===== config.mk =====
export PLATFORM = ihp-sg13g2
export DESIGN_NAME = dcp_mem_dump
export DESIGN_NICKNAME = d
export VERILOG_FILES = /design/src/rtl/dcp_pkg.sv /design/src/rtl/dcp_hs_req.sv /design/src/rtl/dcp_mem_dump.sv
export SDC_FILE = /design/constraint.sdc
export NUM_CORES = 1
export LEC_CHECK = 0
export BUFFER_PORTS_ARGS = -buffer_cell sg13g2_buf_2
export CAP_MARGIN = 20
export CORE_AREA = 30 30 213 216
export DETAILED_ROUTE_END_ITERATION = 7
export DIE_AREA = 0 0 243 246
export HOLD_SLACK_MARGIN = 0.1
export PLACE_DENSITY = 0.78
export SYNTH_ARGS = -nofsm -noshare
export SYNTH_HDL_FRONTEND = slang
export SYNTH_HIERARCHICAL = 1
export SYNTH_SLANG_ARGS = --single-unit

===== constraint.sdc =====
create_clock -name clk -period 1.4 [get_ports clk]
set_input_delay 0.14 -clock clk [delete_from_list [all_inputs] [get_ports clk]]
set_output_delay 0.14 -clock clk [all_outputs]
set_load 0.05 [all_outputs]

===== src/rtl/dcp_pkg.sv =====
// Shared definitions for the DCP command blocks: command codes, ASCII
// constants, print-type encodings and the memory-dump state enum.
package dcp_pkg;

  localparam logic [7:0] DCP_CMD_D = 8'h44;
  localparam logic [7:0] DCP_CMD_I = 8'h49;

  localparam logic [7:0] ASCII_SEP = 8'h2D;
  localparam logic [7:0] ASCII_NL  = 8'h0A;

  localparam logic TYPE_CHAR = 1'b0;
  localparam logic TYPE_HEX  = 1'b1;

  typedef enum logic [3:0] {
    S_IDLE,
    S_ARG_A,
    S_ARG_N,
    S_FETCH,
    S_P_ADDR,
    S_P_SEP,
    S_P_DATA,
    S_P_NL,
    S_DONE
  } state_t;

endpackage


===== src/rtl/dcp_hs_req.sv =====
// Request holder for the scan/print handshakes: raises req while enabled and
// keeps it until the matching ack.
module dcp_hs_req (
  input  logic clk,
  input  logic rstn,
  input  logic en,
  input  logic ack,
  output logic req,
  output logic done
);

  // Handshake: a transfer completes on a cycle with req && ack; req then drops
  // for at least one cycle. An ack while req is low is ignored.
  assign done = req & ack;

  always_ff @(posedge clk or negedge rstn) begin
    if (!rstn) begin
      req <= 1'b0;
    end else if (!en || done) begin
      req <= 1'b0;
    end else begin
      req <= 1'b1;
    end
  end

endmodule


===== src/rtl/dcp_mem_dump.sv =====
// DCP 'D'/'I' command: scans an optional start address and word count, then
// prints "addr-data\n" for each word of data or instruction memory.
module dcp_mem_dump
  import dcp_pkg::*;
#(
  parameter int          ADDR_W     = 32,
  parameter int          DATA_W     = 32,
  parameter int          DUMP_WORDS = 8,
  parameter int          ADDR_STEP  = 1,
  parameter logic [7:0]  CMD_D      = DCP_CMD_D,
  parameter logic [7:0]  CMD_I      = DCP_CMD_I
) (
  input  logic              clk,
  input  logic              rstn,
  input  logic [7:0]        sel_mode,
  input  logic [31:0]       din_rx,
  input  logic              ack_rx,
  input  logic              flag_rx,
  input  logic              ack_tx,
  input  logic [DATA_W-1:0] dout_dm,
  input  logic [DATA_W-1:0] dout_im,
  output logic              req_rx,
  output logic              type_rx,
  output logic              req_tx,
  output logic              type_tx,
  output logic [31:0]       dout_tx,
  output logic [ADDR_W-1:0] addr,
  output logic              finish
);

  state_t            state, state_nxt;
  logic              tgt_im;
  logic              sel_d, sel_i, active, abort;
  logic              is_arg, is_print;
  logic              rx_en, tx_en, rx_done, tx_done;
  logic [ADDR_W-1:0] addr_q, addr_inc, next_d, next_i, saved;
  logic [7:0]        count;
  logic [DATA_W-1:0] data_q;
  logic              save_en;
  logic [ADDR_W-1:0] save_val;

  assign sel_d    = (sel_mode == CMD_D);
  assign sel_i    = (sel_mode == CMD_I);
  assign active   = tgt_im ? sel_i : sel_d;
  assign is_arg   = (state == S_ARG_A) || (state == S_ARG_N);
  assign is_print = (state == S_P_ADDR) || (state == S_P_SEP) ||
                    (state == S_P_DATA) || (state == S_P_NL);
  assign abort    = !active && (state != S_IDLE) && (state != S_DONE);
  assign rx_en    = is_arg & active;
  assign tx_en    = is_print & active;
  assign addr_inc = addr_q + ADDR_W'(ADDR_STEP);
  assign saved    = tgt_im ? next_i : next_d;
  assign addr     = addr_q;

  dcp_hs_req u_rx_req (
    .clk  (clk),
    .rstn (rstn),
    .en   (rx_en),
    .ack  (ack_rx),
    .req  (req_rx),
    .done (rx_done)
  );

  dcp_hs_req u_tx_req (
    .clk  (clk),
    .rstn (rstn),
    .en   (tx_en),
    .ack  (ack_tx),
    .req  (req_tx),
    .done (tx_done)
  );

  always_ff @(posedge clk or negedge rstn) begin
    if (!rstn) begin
      state <= S_IDLE;
    end else begin
      state <= state_nxt;
    end
  end

  always_comb begin
    state_nxt = state;
    if (abort) begin
      state_nxt = S_IDLE;
    end else begin
      case (state)
        S_IDLE:   if (sel_d || sel_i) state_nxt = S_ARG_A;
        S_ARG_A:  if (rx_done) state_nxt = flag_rx ? S_ARG_N : S_FETCH;
        S_ARG_N:  if (rx_done) state_nxt = S_FETCH;
        S_FETCH:  state_nxt = S_P_ADDR;
        S_P_ADDR: if (tx_done) state_nxt = S_P_SEP;
        S_P_SEP:  if (tx_done) state_nxt = S_P_DATA;
        S_P_DATA: if (tx_done) state_nxt = S_P_NL;
        S_P_NL:   if (tx_done) state_nxt = (count == 8'd1) ? S_DONE : S_FETCH;
        S_DONE:   if (!active) state_nxt = S_IDLE;
        default:  state_nxt = S_IDLE;
      endcase
    end
  end

  always_comb begin
    type_rx = is_arg;
    type_tx = TYPE_CHAR;
    dout_tx = '0;
    finish  = (state == S_DONE);
    case (state)
      S_P_ADDR: begin
        type_tx = TYPE_HEX;
        dout_tx = 32'(addr_q);
      end
      S_P_SEP:  dout_tx = 32'(ASCII_SEP);
      S_P_DATA: begin
        type_tx = TYPE_HEX;
        dout_tx = 32'(data_q);
      end
      S_P_NL:   dout_tx = 32'(ASCII_NL);
      default:  ;
    endcase
  end

  // An aborted dump resumes at the first word not yet fully printed.
  always_comb begin
    save_en  = 1'b0;
    save_val = addr_q;
    if (abort && state != S_ARG_A) begin
      save_en = 1'b1;
    end else if (state == S_P_NL && tx_done && count == 8'd1) begin
      save_en  = 1'b1;
      save_val = addr_inc;
    end
  end

  always_ff @(posedge clk or negedge rstn) begin
    if (!rstn) begin
      tgt_im <= 1'b0;
      addr_q <= '0;
      next_d <= '0;
      next_i <= '0;
      count  <= '0;
      data_q <= '0;
    end else begin
      if (state == S_IDLE && (sel_d || sel_i)) tgt_im <= !sel_d;
      if (save_en) begin
        if (tgt_im) next_i <= save_val;
        else        next_d <= save_val;
      end
      if (!abort) begin
        case (state)
          S_ARG_A: if (rx_done) begin
            if (flag_rx) begin
              addr_q <= ADDR_W'(din_rx);
            end else begin
              addr_q <= saved;
              count  <= 8'(DUMP_WORDS);
            end
          end
          S_ARG_N: if (rx_done) begin
            count <= (flag_rx && din_rx[7:0] != 8'd0) ? din_rx[7:0] : 8'(DUMP_WORDS);
          end
          S_FETCH: data_q <= tgt_im ? dout_im : dout_dm;
          S_P_NL: if (tx_done) begin
            addr_q <= addr_inc;
            count  <= count - 8'd1;
          end
          default: ;
        endcase
      end
    end
  end

endmodule


==> key figures, run 1 <==
Flow run
  – Max-Cap Viols: 0

Floorplan
  – Die Y: 246 microns
  – Boundary Pins: 178
  – Tap cells: 0
  – Die area: 59800 sq um
  – FP Rows: 49
  – Core area: 33800 sq um
  – Die span in x: 243 microns
  – Starting Density: 50.8%

Yosys
  – Average size of a mapped cell: 13.8 sq um
  – Net Count, Synth: 1352
  – Post-Syn Area: 17200 sq um
  – Post-synthesis register bit count: 143
  – Cells after Synth: 1243
  – Most frequent cell after synthesis: dfrbpq_1
  – Top_reg_cell synth: dfrbpq_1
  – Ranking of synthesized cells by area: dfrbpq_1, a22oi_1, o21ai_1
  – Synth top area share: 40.8%
  – Leading area contributor after synthesis: dfrbpq_1
  – Ys Warns: 5
  – Most common library cells after synthesis: dfrbpq_1, o21ai_1, a21oi_1
  – Synth cell types: 36
  – Post-synthesis sequential area ratio: 40.8%

Placed design
  – Post-DP HPWL: 39.7 mm
  – IO Port Bufs: 177
  – Post-Place Cells: 1576
  – GPL Wtd Cong: 0.582

Worst setup path
  – Crit end category: primary output
  – Cells along the critical path: buf_8, nor2_2, buf_1, and2_2, buf_16, buf_8, a22oi_1, inv_1, buf_8
  – Critical Path Start Type: register
  – WP data arrival: 1510 ps
  – WP buf/inv: 6
  – Critical path class: reg -> out
  – Crit-path slowest cell: dfrbpq_2
  – Crit path max fanout: 7
  – CP required: 1260 ps
  – CP peak stage delay: 210 ps
  – Worst path top cell family by delay: buffers and inverters
  – Most frequent cell on the critical path: buf_8

GRT
  – Total track usage: 12.0%
  – Largest net degree at the start of global routing: 17
  – Overflow after GRT: 0
  – Initial antenna violation count: 0
  – Vias in the first global route: 11100
  – First-pass GRT wire length: 82.5 mm

CTS
  – Clock sinks: 143
  – Clock Latency Late Sink: 380 ps
  – Cts bufs inserted: 49
  – CTS tree: built
  – H-tree levels: 5
  – CTS Root Cell: buf_8
  – Worst-case clock buffer depth: 3
  – Worst-path clk slew: 30 ps

STA
  – Max Slew Vio Count: 0
  – Final Skew: 9.52 ps
  – Minimum clock period: 1650 ps
  – Worst slew pin tran: 392 ps
  – Worst Slack Setup Final: -247 ps
  – Max-fanout violation count: 1
  – Final hold violations: 0
  – Final setup violating endpoints: 167
  – Unrepaired setup endpoints after global routing: true
  – F_max: 0.607 GHz
  – Final period utilization: 118%
  – Max_slew headroom: 84.4%

Routing
  – DRC: 0
  – Metal4 wire length: 9.39 mm
  – DR iter-0 viols: 1625
  – DRT Metal2 WL: 28.6 mm
  – Metal3 wire length: 27.4 mm
  – ANT nets after route: 0
  – DR pass1 iterations: 5
  – DR WL/cell: 36.8 microns
  – Vias: 13100
  – Vias per cell: 7.32
  – Overall routed net length: 65.7 mm

Outcome
  – Status: finished with violations
  – Violated checks: fanout limit, setup timing

Layout
  – Final Core Density: 76.8%
  – Post-Layout Cell Count: 1785
  – Synth-to-Final Area Change: 51.3%
  – Antenna Diode Count: 0
  – Nets: 1881
  – Share of layout cells above drive strength 1: 28.6%

Pwr
  – Power Total: 12.3 mW
  – Lkg Pwr: 802 nW
  – Pwr dens: 475 nW/um^2
  – Worst IR Drop VDD: 0.0139 V

Hold path
  – Worst hold path type: in -> reg
## worst register-to-register path: stages (launching register included)
cell	delay (ps)
dfrbpq_2	200
nor2b_1	80
a22oi_1	180
buf_1	140
o21ai_1	110
buf_8	130
buf_16	90
buf_16	70
a21oi_2	100
buf_8	110
nor2_1	50
nor4_2	170
## cells by family (layout without fill, tap and decap cells)
family          count (synthesis)  count (layout)  synth area share (%)
buf+inv                       244             786                  10.6
mux                            24              24                  2.54
simple gates                  457             457                  24.5
xor+xnor                        1               1                0.0846
compound gates                374             374                  21.5
flops                         143             143                  40.8
## layout by cell type (no fill, tap or decap), drive strengths merged
master,n
or4,3
a22oi,115
nand2b,13
nand4,24
a21o,14
or3,2
a21oi,118
nor4,43
buf,591
or2,8
dlygate4sd3,76
mux2,24
nor2b,10
nor3,33
o21ai,121
dfrbpq,143
nor2,100
nand3b,5
inv,119
xor2,1
and3,7
a221oi,6
nand3,50
nand2,87
and2,59
and4,13
## what timing repair did
action	CTS	global route
setup buffers	20	56
pin swaps	21	87
hold buffers	76	0
endpoints found under the hold margin	44	0
setup endpoints to repair	109	172
gates resized for setup	111	199
## where the power goes
part           total (mW)  switching, mW  internal, mW
sequential           5.72         0.0788          5.64
clock                5.07           1.65          3.42
combinational        1.55          0.806         0.743
## final cells by class
| cell class | count | area [sq um] |
|---|---|---|
| clock buffer | 49 | 1500 |
| clock inverter | 15 | 81.6 |
| fill | 1167 | 7830 |
| inverter | 104 | 579 |
| multi-input combinational | 856 | 8830 |
| sequential | 143 | 7050 |
| timing repair buffer | 618 | 7900 |
## flip-flops by register name, indices dropped and copies added (netlist names)
register and cells:
state 4, data_q 32, u_tx_req/req 1, addr 32
tgt_im 1, count 8, next_d 32, next_i 32
u_rx_req/req 1
## final timing paths
kind	startpoint	endpoint	slack (ps)	cells after the start
min reg2reg	next_d[18]	next_d[18]	280	2
max	state[1]	dout_tx[23]	-250	9
min in group asynchronous	rstn	addr[13]	390	2
max in group asynchronous	rstn	data_q[13]	400	4
min	din_rx[8]	addr[8]	120	5
max reg2reg	tgt_im	next_d[29]	-180	11
## stage by stage
step	setup WS, ps	area [sq um]	TNS, ps	hold WS, ps
5_1_grt	-369	26000	-26450	112
2_1_floorplan	-108	17300	-971	221
3_5_place_dp	-103	20300	-2790	279
4_1_cts	-125	24000	-2910	101
6_report	-247	26000	-14900	120
3_3_place_gp	-69.0	20300	-999	275
## metal layers
metal | up-vias | part of all wire, % | global-route usage (%)
Metal2 | 6140 | 43 | 29.1
Metal5 | - | 0.48 | 0
Metal3 | 1326 | 42 | 19.4
Metal1 | 5559 | - | -
Metal4 | 42 | 14 | 0.558
No activity file was read; power rests on OpenSTA's default activity.
==> run 2: changes to the inputs <==
CORE_AREA = 20 20 201 204   (was 30 30 213 216)
CTS_BUF_LIST = sg13g2_buf_4 sg13g2_buf_8   (was default)
DIE_AREA = 0 0 221 224   (was 0 0 243 246)
PLACE_DENSITY = 0.79   (was 0.78)
SLEW_MARGIN = 20   (was default)
==> key figures, run 2 (synthesis gave the netlist of run 1 again) <==
Outcome
  – Status: finished with violations (unchanged)
  – Violated checks: fanout limit, setup timing (unchanged)

Floorplan
  – Boundary Pins: 178 (unchanged)
  – Die Y: 224 microns (was 246 microns)
  – FP Rows: 47 (was 49)
  – Tap cells: 0 (unchanged)
  – Die area: 49500 sq um (was 59800 sq um)
  – Core area: 32100 sq um (was 33800 sq um)
  – Starting Density: 53.5% (was 50.8%)
  – Die span in x: 221 microns (was 243 microns)

GRT
  – Largest net degree at the start of global routing: 17 (unchanged)
  – Total track usage: 14.5% (was 12.0%)
  – Metal2 usage: 36.0% (was 29.1%)
  – Vias in the first global route: 11300 (was 11100)
  – Initial antenna violation count: 0 (unchanged)
  – Metal4 GRT Util: 1.13% (was 0.558%)
  – Overflow after GRT: 0 (unchanged)
  – First-pass GRT wire length: 82.8 mm (was 82.5 mm)
  – Busiest grt layer: Metal2 (unchanged)
  – Metal3 global-route usage: 22.5% (was 19.4%)

Pwr
  – Register share of total power: 51.1% (was 46.4%)
  – Switching share of total power: 20.4% (was 20.5%)
  – Internal: 8.90 mW (was 9.81 mW)
  – Lkg Pwr: 741 nW (was 802 nW)
  – Combinational share of power: 12.7% (was 12.6%)
  – Power Total: 11.2 mW (was 12.3 mW)
  – Pwr dens: 462 nW/um^2 (was 475 nW/um^2)
  – Worst IR Drop VDD: 0.0167 V (was 0.0139 V)
  – Clock group share of total power: 36.3% (was 41.1%)
  – P_sw: 2.28 mW (was 2.53 mW)

STA
  – Final hold violations: 0 (unchanged)
  – Worst slew pin tran: 419 ps (was 392 ps)
  – Minimum clock period: 1550 ps (was 1650 ps)
  – Worst Slack Setup Final: -150 ps (was -247 ps)
  – Max Slew Vio Count: 0 (unchanged)
  – F_max: 0.645 GHz (was 0.607 GHz)
  – Max-fanout violation count: 1 (unchanged)
  – Final setup violating endpoints: 70 (was 167)
  – Max_slew headroom: 83.3% (was 84.4%)
  – Final Skew: 7.41 ps (was 9.52 ps)
  – Final period utilization: 111% (was 118%)
  – Unrepaired setup endpoints after global routing: true (unchanged)

CTS
  – CTS Root Cell: buf_8 (unchanged)
  – Cts bufs inserted: 49 (unchanged)
  – Worst-path clk slew: 30 ps (about the same)
  – Clock sinks: 143 (unchanged)
  – H-tree levels: 5 (unchanged)
  – Worst-case clock buffer depth: 3 (unchanged)
  – Clock Latency Late Sink: 310 ps (was 380 ps)
  – CTS tree: built (unchanged)

Routing
  – DR iter-0 viols: 1191 (was 1625)
  – DRC: 0 (unchanged)
  – Metal4 wire length: 8.51 mm (was 9.39 mm)
  – DR pass1 iterations: 5 (unchanged)
  – Vias: 12500 (was 13100)
  – Overall routed net length: 60.4 mm (was 65.7 mm)
  – ANT nets after route: 0 (unchanged)
  – DRT Metal2 WL: 26.6 mm (was 28.6 mm)
  – DR WL/cell: 34.6 microns (was 36.8 microns)
  – Vias per cell: 7.19 (was 7.32)
  – Metal3 wire length: 25.0 mm (was 27.4 mm)

Layout
  – Antenna Diode Count: 0 (unchanged)
  – Nets: 1838 (was 1881)
  – Final Core Density: 75.5% (was 76.8%)
  – Post-Layout Cell Count: 1743 (was 1785)
  – Synth-to-Final Area Change: 41.1% (was 51.3%)
  – Commonest non-fill, non-tap cells in the layout: buf_2, buf_1, o21ai_1 (was buf_1, buf_2, o21ai_1)
  – Leading cell type in the layout, fill and taps excluded: buf_2 (was buf_1)
  – Share of layout cells above drive strength 1: 27.2% (was 28.6%)

Hold path
  – WHS Endpoint: count[3] (was addr[8])
  – WHS Path Cells: 5 (unchanged)
  – Worst hold path type: in -> reg (unchanged)
  – HP Start: din_rx[3] (was din_rx[8])

Worst setup path
  – CP required: 1540 ps (was 1260 ps)
  – Crit path max fanout: 4 (was 7)
  – Worst R2R End: addr[31] (was next_d[29])
  – Crit end category: register (was primary output)
  – Reg2reg setup slack: -150 ps (was -180 ps)
  – Worst setup path startpoint: addr[2] (was state[1])
  – WP data arrival: 1690 ps (was 1510 ps)
  – Critical path class: reg -> reg (was reg -> out)
  – R2r worst-path depth: 8 (was 11)
  – Critical Path Start Type: register (unchanged)
  – Worst reg2reg startpoint: addr[2] (was tgt_im)

Placed design
  – Post-DP HPWL: 37.9 mm (was 39.7 mm)
  – IO Port Bufs: 177 (unchanged)
  – GPL Wtd Cong: 0.598 (was 0.582)
  – Post-Place Cells: 1556 (was 1576)
  – Pre-CTS setup slack: -72.2 ps (was -103 ps)

Flow run
  – Max-Cap Viols: 0 (unchanged)
-- run 2: worst max path at each step --
| stage | to | slack (ps) | cells past startpoint |
|---|---|---|---|
| 2_1_floorplan | addr[30] | -110 | 8 |
| 5_1_grt | next_d[24] | -230 | 11 |
| 4_1_cts | dout_tx[27] | -40 | 9 |
| 3_5_place_dp | count[5] | -70 | 10 |
| 3_3_place_gp | dout_tx[20] | -20 | 9 |
| 6_report | addr[31] | -150 | 8 |
-- run 2: layout make-up --
cell class | instances | area (sq um)
repair buffers | 575 | 6690
clock inverters | 16 | 87.1
inverters | 104 | 604
multi-input cells | 856 | 8620
flip-flops and latches | 143 | 7050
fillers | 1257 | 7860
clock buffers | 49 | 1160
-- run 2: routing by layer --
layer	up-vias	share of wire, %
Metal1	5463	-
Metal2	5838	44
Metal3	1197	41
Metal4	26	14
Metal5	-	0.29
-- run 2: power groups by stage --
| stage | Clock, mW | Sequential (mW) | Combinational (mW) |
|---|---|---|---|
| CTS | 3.98 | 5.71 | 1.25 |
| floorplan | 0 | 5.73 | 0.688 |
| finish | 4.06 | 5.71 | 1.42 |
| detailed placement | 0 | 5.75 | 1.11 |
| global placement | 0 | 5.74 | 1.07 |
| global route | 4.23 | 5.72 | 1.52 |
-- run 2: timing repair --
action                                 in CTS  in global routing
resized for setup                          79                142
hold buffers                               68                  0
setup buffers                              15                 42
endpoints found under the hold margin      40                  0
pin swaps                                  20                 74
setup endpoints to repair                  60                170
-- run 2: through the flow --
stage / hold slack (ps) / setup TNS (ps) / instance area [sq um]
after floorplan: 221 / -971 / 17300
after global placement: 275 / -127 / 20200
after detailed placement: 284 / -1080 / 20200
after CTS: 102 / -320 / 23100
after global routing: 122 / -9620 / 24200
final: 152 / -3030 / 24200
-- run 2: worst max-delay path: stages, from the launching register on --
cell      delay [ps]
dfrbpq_2         200
nand4_1          130
buf_2            140
buf_1             80
nor4_2           190
nand3_1          170
or2_1            190
a21o_1           120
a22oi_1          160
==> run 3: changes to the inputs <==
BUFFER_PORTS_ARGS = -buffer_cell sg13g2_buf_4   (was -buffer_cell sg13g2_buf_2)
==> key figures, run 3 (synthesis gave the netlist of run 1 again) <==
GRT
  – Overflow after GRT: 0 (unchanged)
  – First-pass GRT wire length: 82.7 mm (was 82.8 mm)
  – Total track usage: 14.5% (about the same)
  – Largest net degree at the start of global routing: 17 (unchanged)
  – Vias in the first global route: 11200 (was 11300)
  – Initial antenna violation count: 0 (unchanged)

Layout
  – Synth-to-Final Area Change: 50.1% (was 41.1%)
  – Commonest non-fill, non-tap cells in the layout: buf_1, buf_4, buf_8 (was buf_2, buf_1, o21ai_1)
  – Sequential Area: 7050 sq um (unchanged)
  – Multi-input gate area: 8880 sq um (was 8620 sq um)
  – Final Core Density: 80.3% (was 75.5%)
  – Antenna Diode Count: 0 (unchanged)
  – Post-Layout Cell Count: 1754 (was 1743)
  – Leading cell type in the layout, fill and taps excluded: buf_1 (was buf_2)
  – Nets: 1850 (was 1838)
  – Share of layout cells above drive strength 1: 30.0% (was 27.2%)
  – Fillers: 1033 (was 1257)

Routing
  – Vias: 13000 (was 12500)
  – Metal4 wire length: 9.67 mm (was 8.51 mm)
  – DR WL/cell: 36.9 microns (was 34.6 microns)
  – DR iter-0 viols: 1537 (was 1191)
  – ANT nets after route: 0 (unchanged)
  – Overall routed net length: 64.7 mm (was 60.4 mm)
  – DR pass1 iterations: 5 (unchanged)
  – Metal3 wire length: 26.7 mm (was 25.0 mm)
  – Vias per cell: 7.39 (was 7.19)
  – DRT Metal2 WL: 28.1 mm (was 26.6 mm)
  – DRC: 0 (unchanged)

STA
  – Max_slew headroom: 87.5% (was 83.3%)
  – Max Slew Vio Count: 0 (unchanged)
  – Setup total negative slack: -10330 ps (was -3030 ps)
  – Worst slew pin tran: 313 ps (was 419 ps)
  – Final Skew: 9.46 ps (was 7.41 ps)
  – Worst Slack Setup Final: -233 ps (was -150 ps)
  – Unrepaired setup endpoints after global routing: true (unchanged)
  – Minimum clock period: 1630 ps (was 1550 ps)
  – Final period utilization: 117% (was 111%)
  – F_max: 0.612 GHz (was 0.645 GHz)
  – Final setup violating endpoints: 137 (was 70)
  – Final hold violations: 0 (unchanged)
  – Max-fanout violation count: 1 (unchanged)

Hold path
  – Worst hold path type: in -> reg (unchanged)

Worst setup path
  – Critical path class: reg -> reg (unchanged)
  – Crit path max fanout: 6 (was 4)
  – Crit end category: register (unchanged)
  – Reg2reg setup slack: -230 ps (was -150 ps)
  – WP data arrival: 1820 ps (was 1690 ps)
  – CP required: 1580 ps (was 1540 ps)
  – Critical Path Start Type: register (unchanged)

Floorplan
  – Core area: 32100 sq um (unchanged)
  – Die area: 49500 sq um (unchanged)
  – FP Rows: 47 (unchanged)
  – Boundary Pins: 178 (unchanged)
  – Tap cells: 0 (unchanged)
  – Starting Density: 53.5% (unchanged)
  – Die Y: 224 microns (unchanged)
  – Die span in x: 221 microns (unchanged)

CTS
  – CTS Root Cell: buf_8 (unchanged)
  – Clock sinks: 143 (unchanged)
  – Worst-path clk slew: 30 ps (about the same)
  – Clock Latency Late Sink: 310 ps (about the same)
  – H-tree levels: 5 (unchanged)
  – CTS tree: built (unchanged)
  – Worst-case clock buffer depth: 3 (unchanged)
  – Cts bufs inserted: 49 (unchanged)

Placed design
  – GPL Wtd Cong: 0.593 (was 0.598)
  – Post-Place Cells: 1565 (was 1556)
  – IO Port Bufs: 177 (unchanged)
  – Post-DP HPWL: 38.7 mm (was 37.9 mm)
  – Pre-CTS setup slack: -122 ps (was -72.2 ps)

Outcome
  – Violated checks: fanout limit, setup timing (unchanged)
  – Status: finished with violations (unchanged)

Pwr
  – Power Total: 11.3 mW (was 11.2 mW)
  – Pwr dens: 440 nW/um^2 (was 462 nW/um^2)
  – Lkg Pwr: 705 nW (was 741 nW)
  – Worst IR Drop VDD: 0.0127 V (was 0.0167 V)

Flow run
  – Max-Cap Viols: 0 (unchanged)
[run 3: cell types whose count changed in the layout (fill, tap and decap cells not counted), sizes merged]
cell,before,now
buf,556,565
dlygate4sd3,68,71
inv,120,119
[run 3: per-layer routing]
metal,part of all wire [%],up-vias,global-route usage [%]
Metal5,0.47,-,0.113
Metal2,43,6053,35.1
Metal3,41,1376,22.9
Metal1,-,5483,-
Metal4,15,43,1.32
[run 3: final timing paths]
path / from / endpoint / depth (start not counted)
worst max register to register: tgt_im / next_d[29] / 10
max in group asynchronous: rstn / next_d[15] / 4
worst min register to register: next_i[18] / next_i[18] / 2
worst max-delay path: tgt_im / next_d[29] / 10
min in group asynchronous: rstn / addr[5] / 2
worst min-delay path: din_rx[6] / count[6] / 4
[run 3: per-stage QoR]
stage / hold WS, ps / cell area [sq um]
floorplan: 221 / 17300
global placement: 275 / 21200
detailed placement: 281 / 21200
CTS: 101 / 23900
global route: 122 / 25700
finish: 128 / 25700
[run 3: cell type report]
type / count / share of cell area (%)
Inverter: 104 / 2.27
Clock inverter: 15 / 0.317
Multi-Input combinational cell: 856 / 34.5
Clock buffer: 49 / 4.49
Sequential cell: 143 / 27.4
Timing Repair Buffer: 587 / 31.0
[run 3: power by group]
group | switching [mW] | total [mW] | internal (mW)
clock | 1.49 | 4.09 | 2.59
combinational | 0.782 | 1.53 | 0.752
sequential | 0.0769 | 5.72 | 5.64
total | 2.35 | 11.3 | 8.99
[run 3: worst max-delay path, stage by stage (launching register included)]
cell and delay, ps:
dfrbpq_2 210, nor2b_2 110, a22oi_1 190, o21ai_1 190, buf_2 160, buf_8 110
buf_16 80, buf_1 120, nand4_1 150, nor2_1 110, nor4_1 70
[run 3: repair_timing]
item,4_1_cts,5_1_grt
hold buffers,71,0
endpoints found under the setup margin,119,171
pin swaps,10,103
cloned,0,0
endpoints found under the hold margin,41,0
resized for setup,40,228
setup buffers,12,43
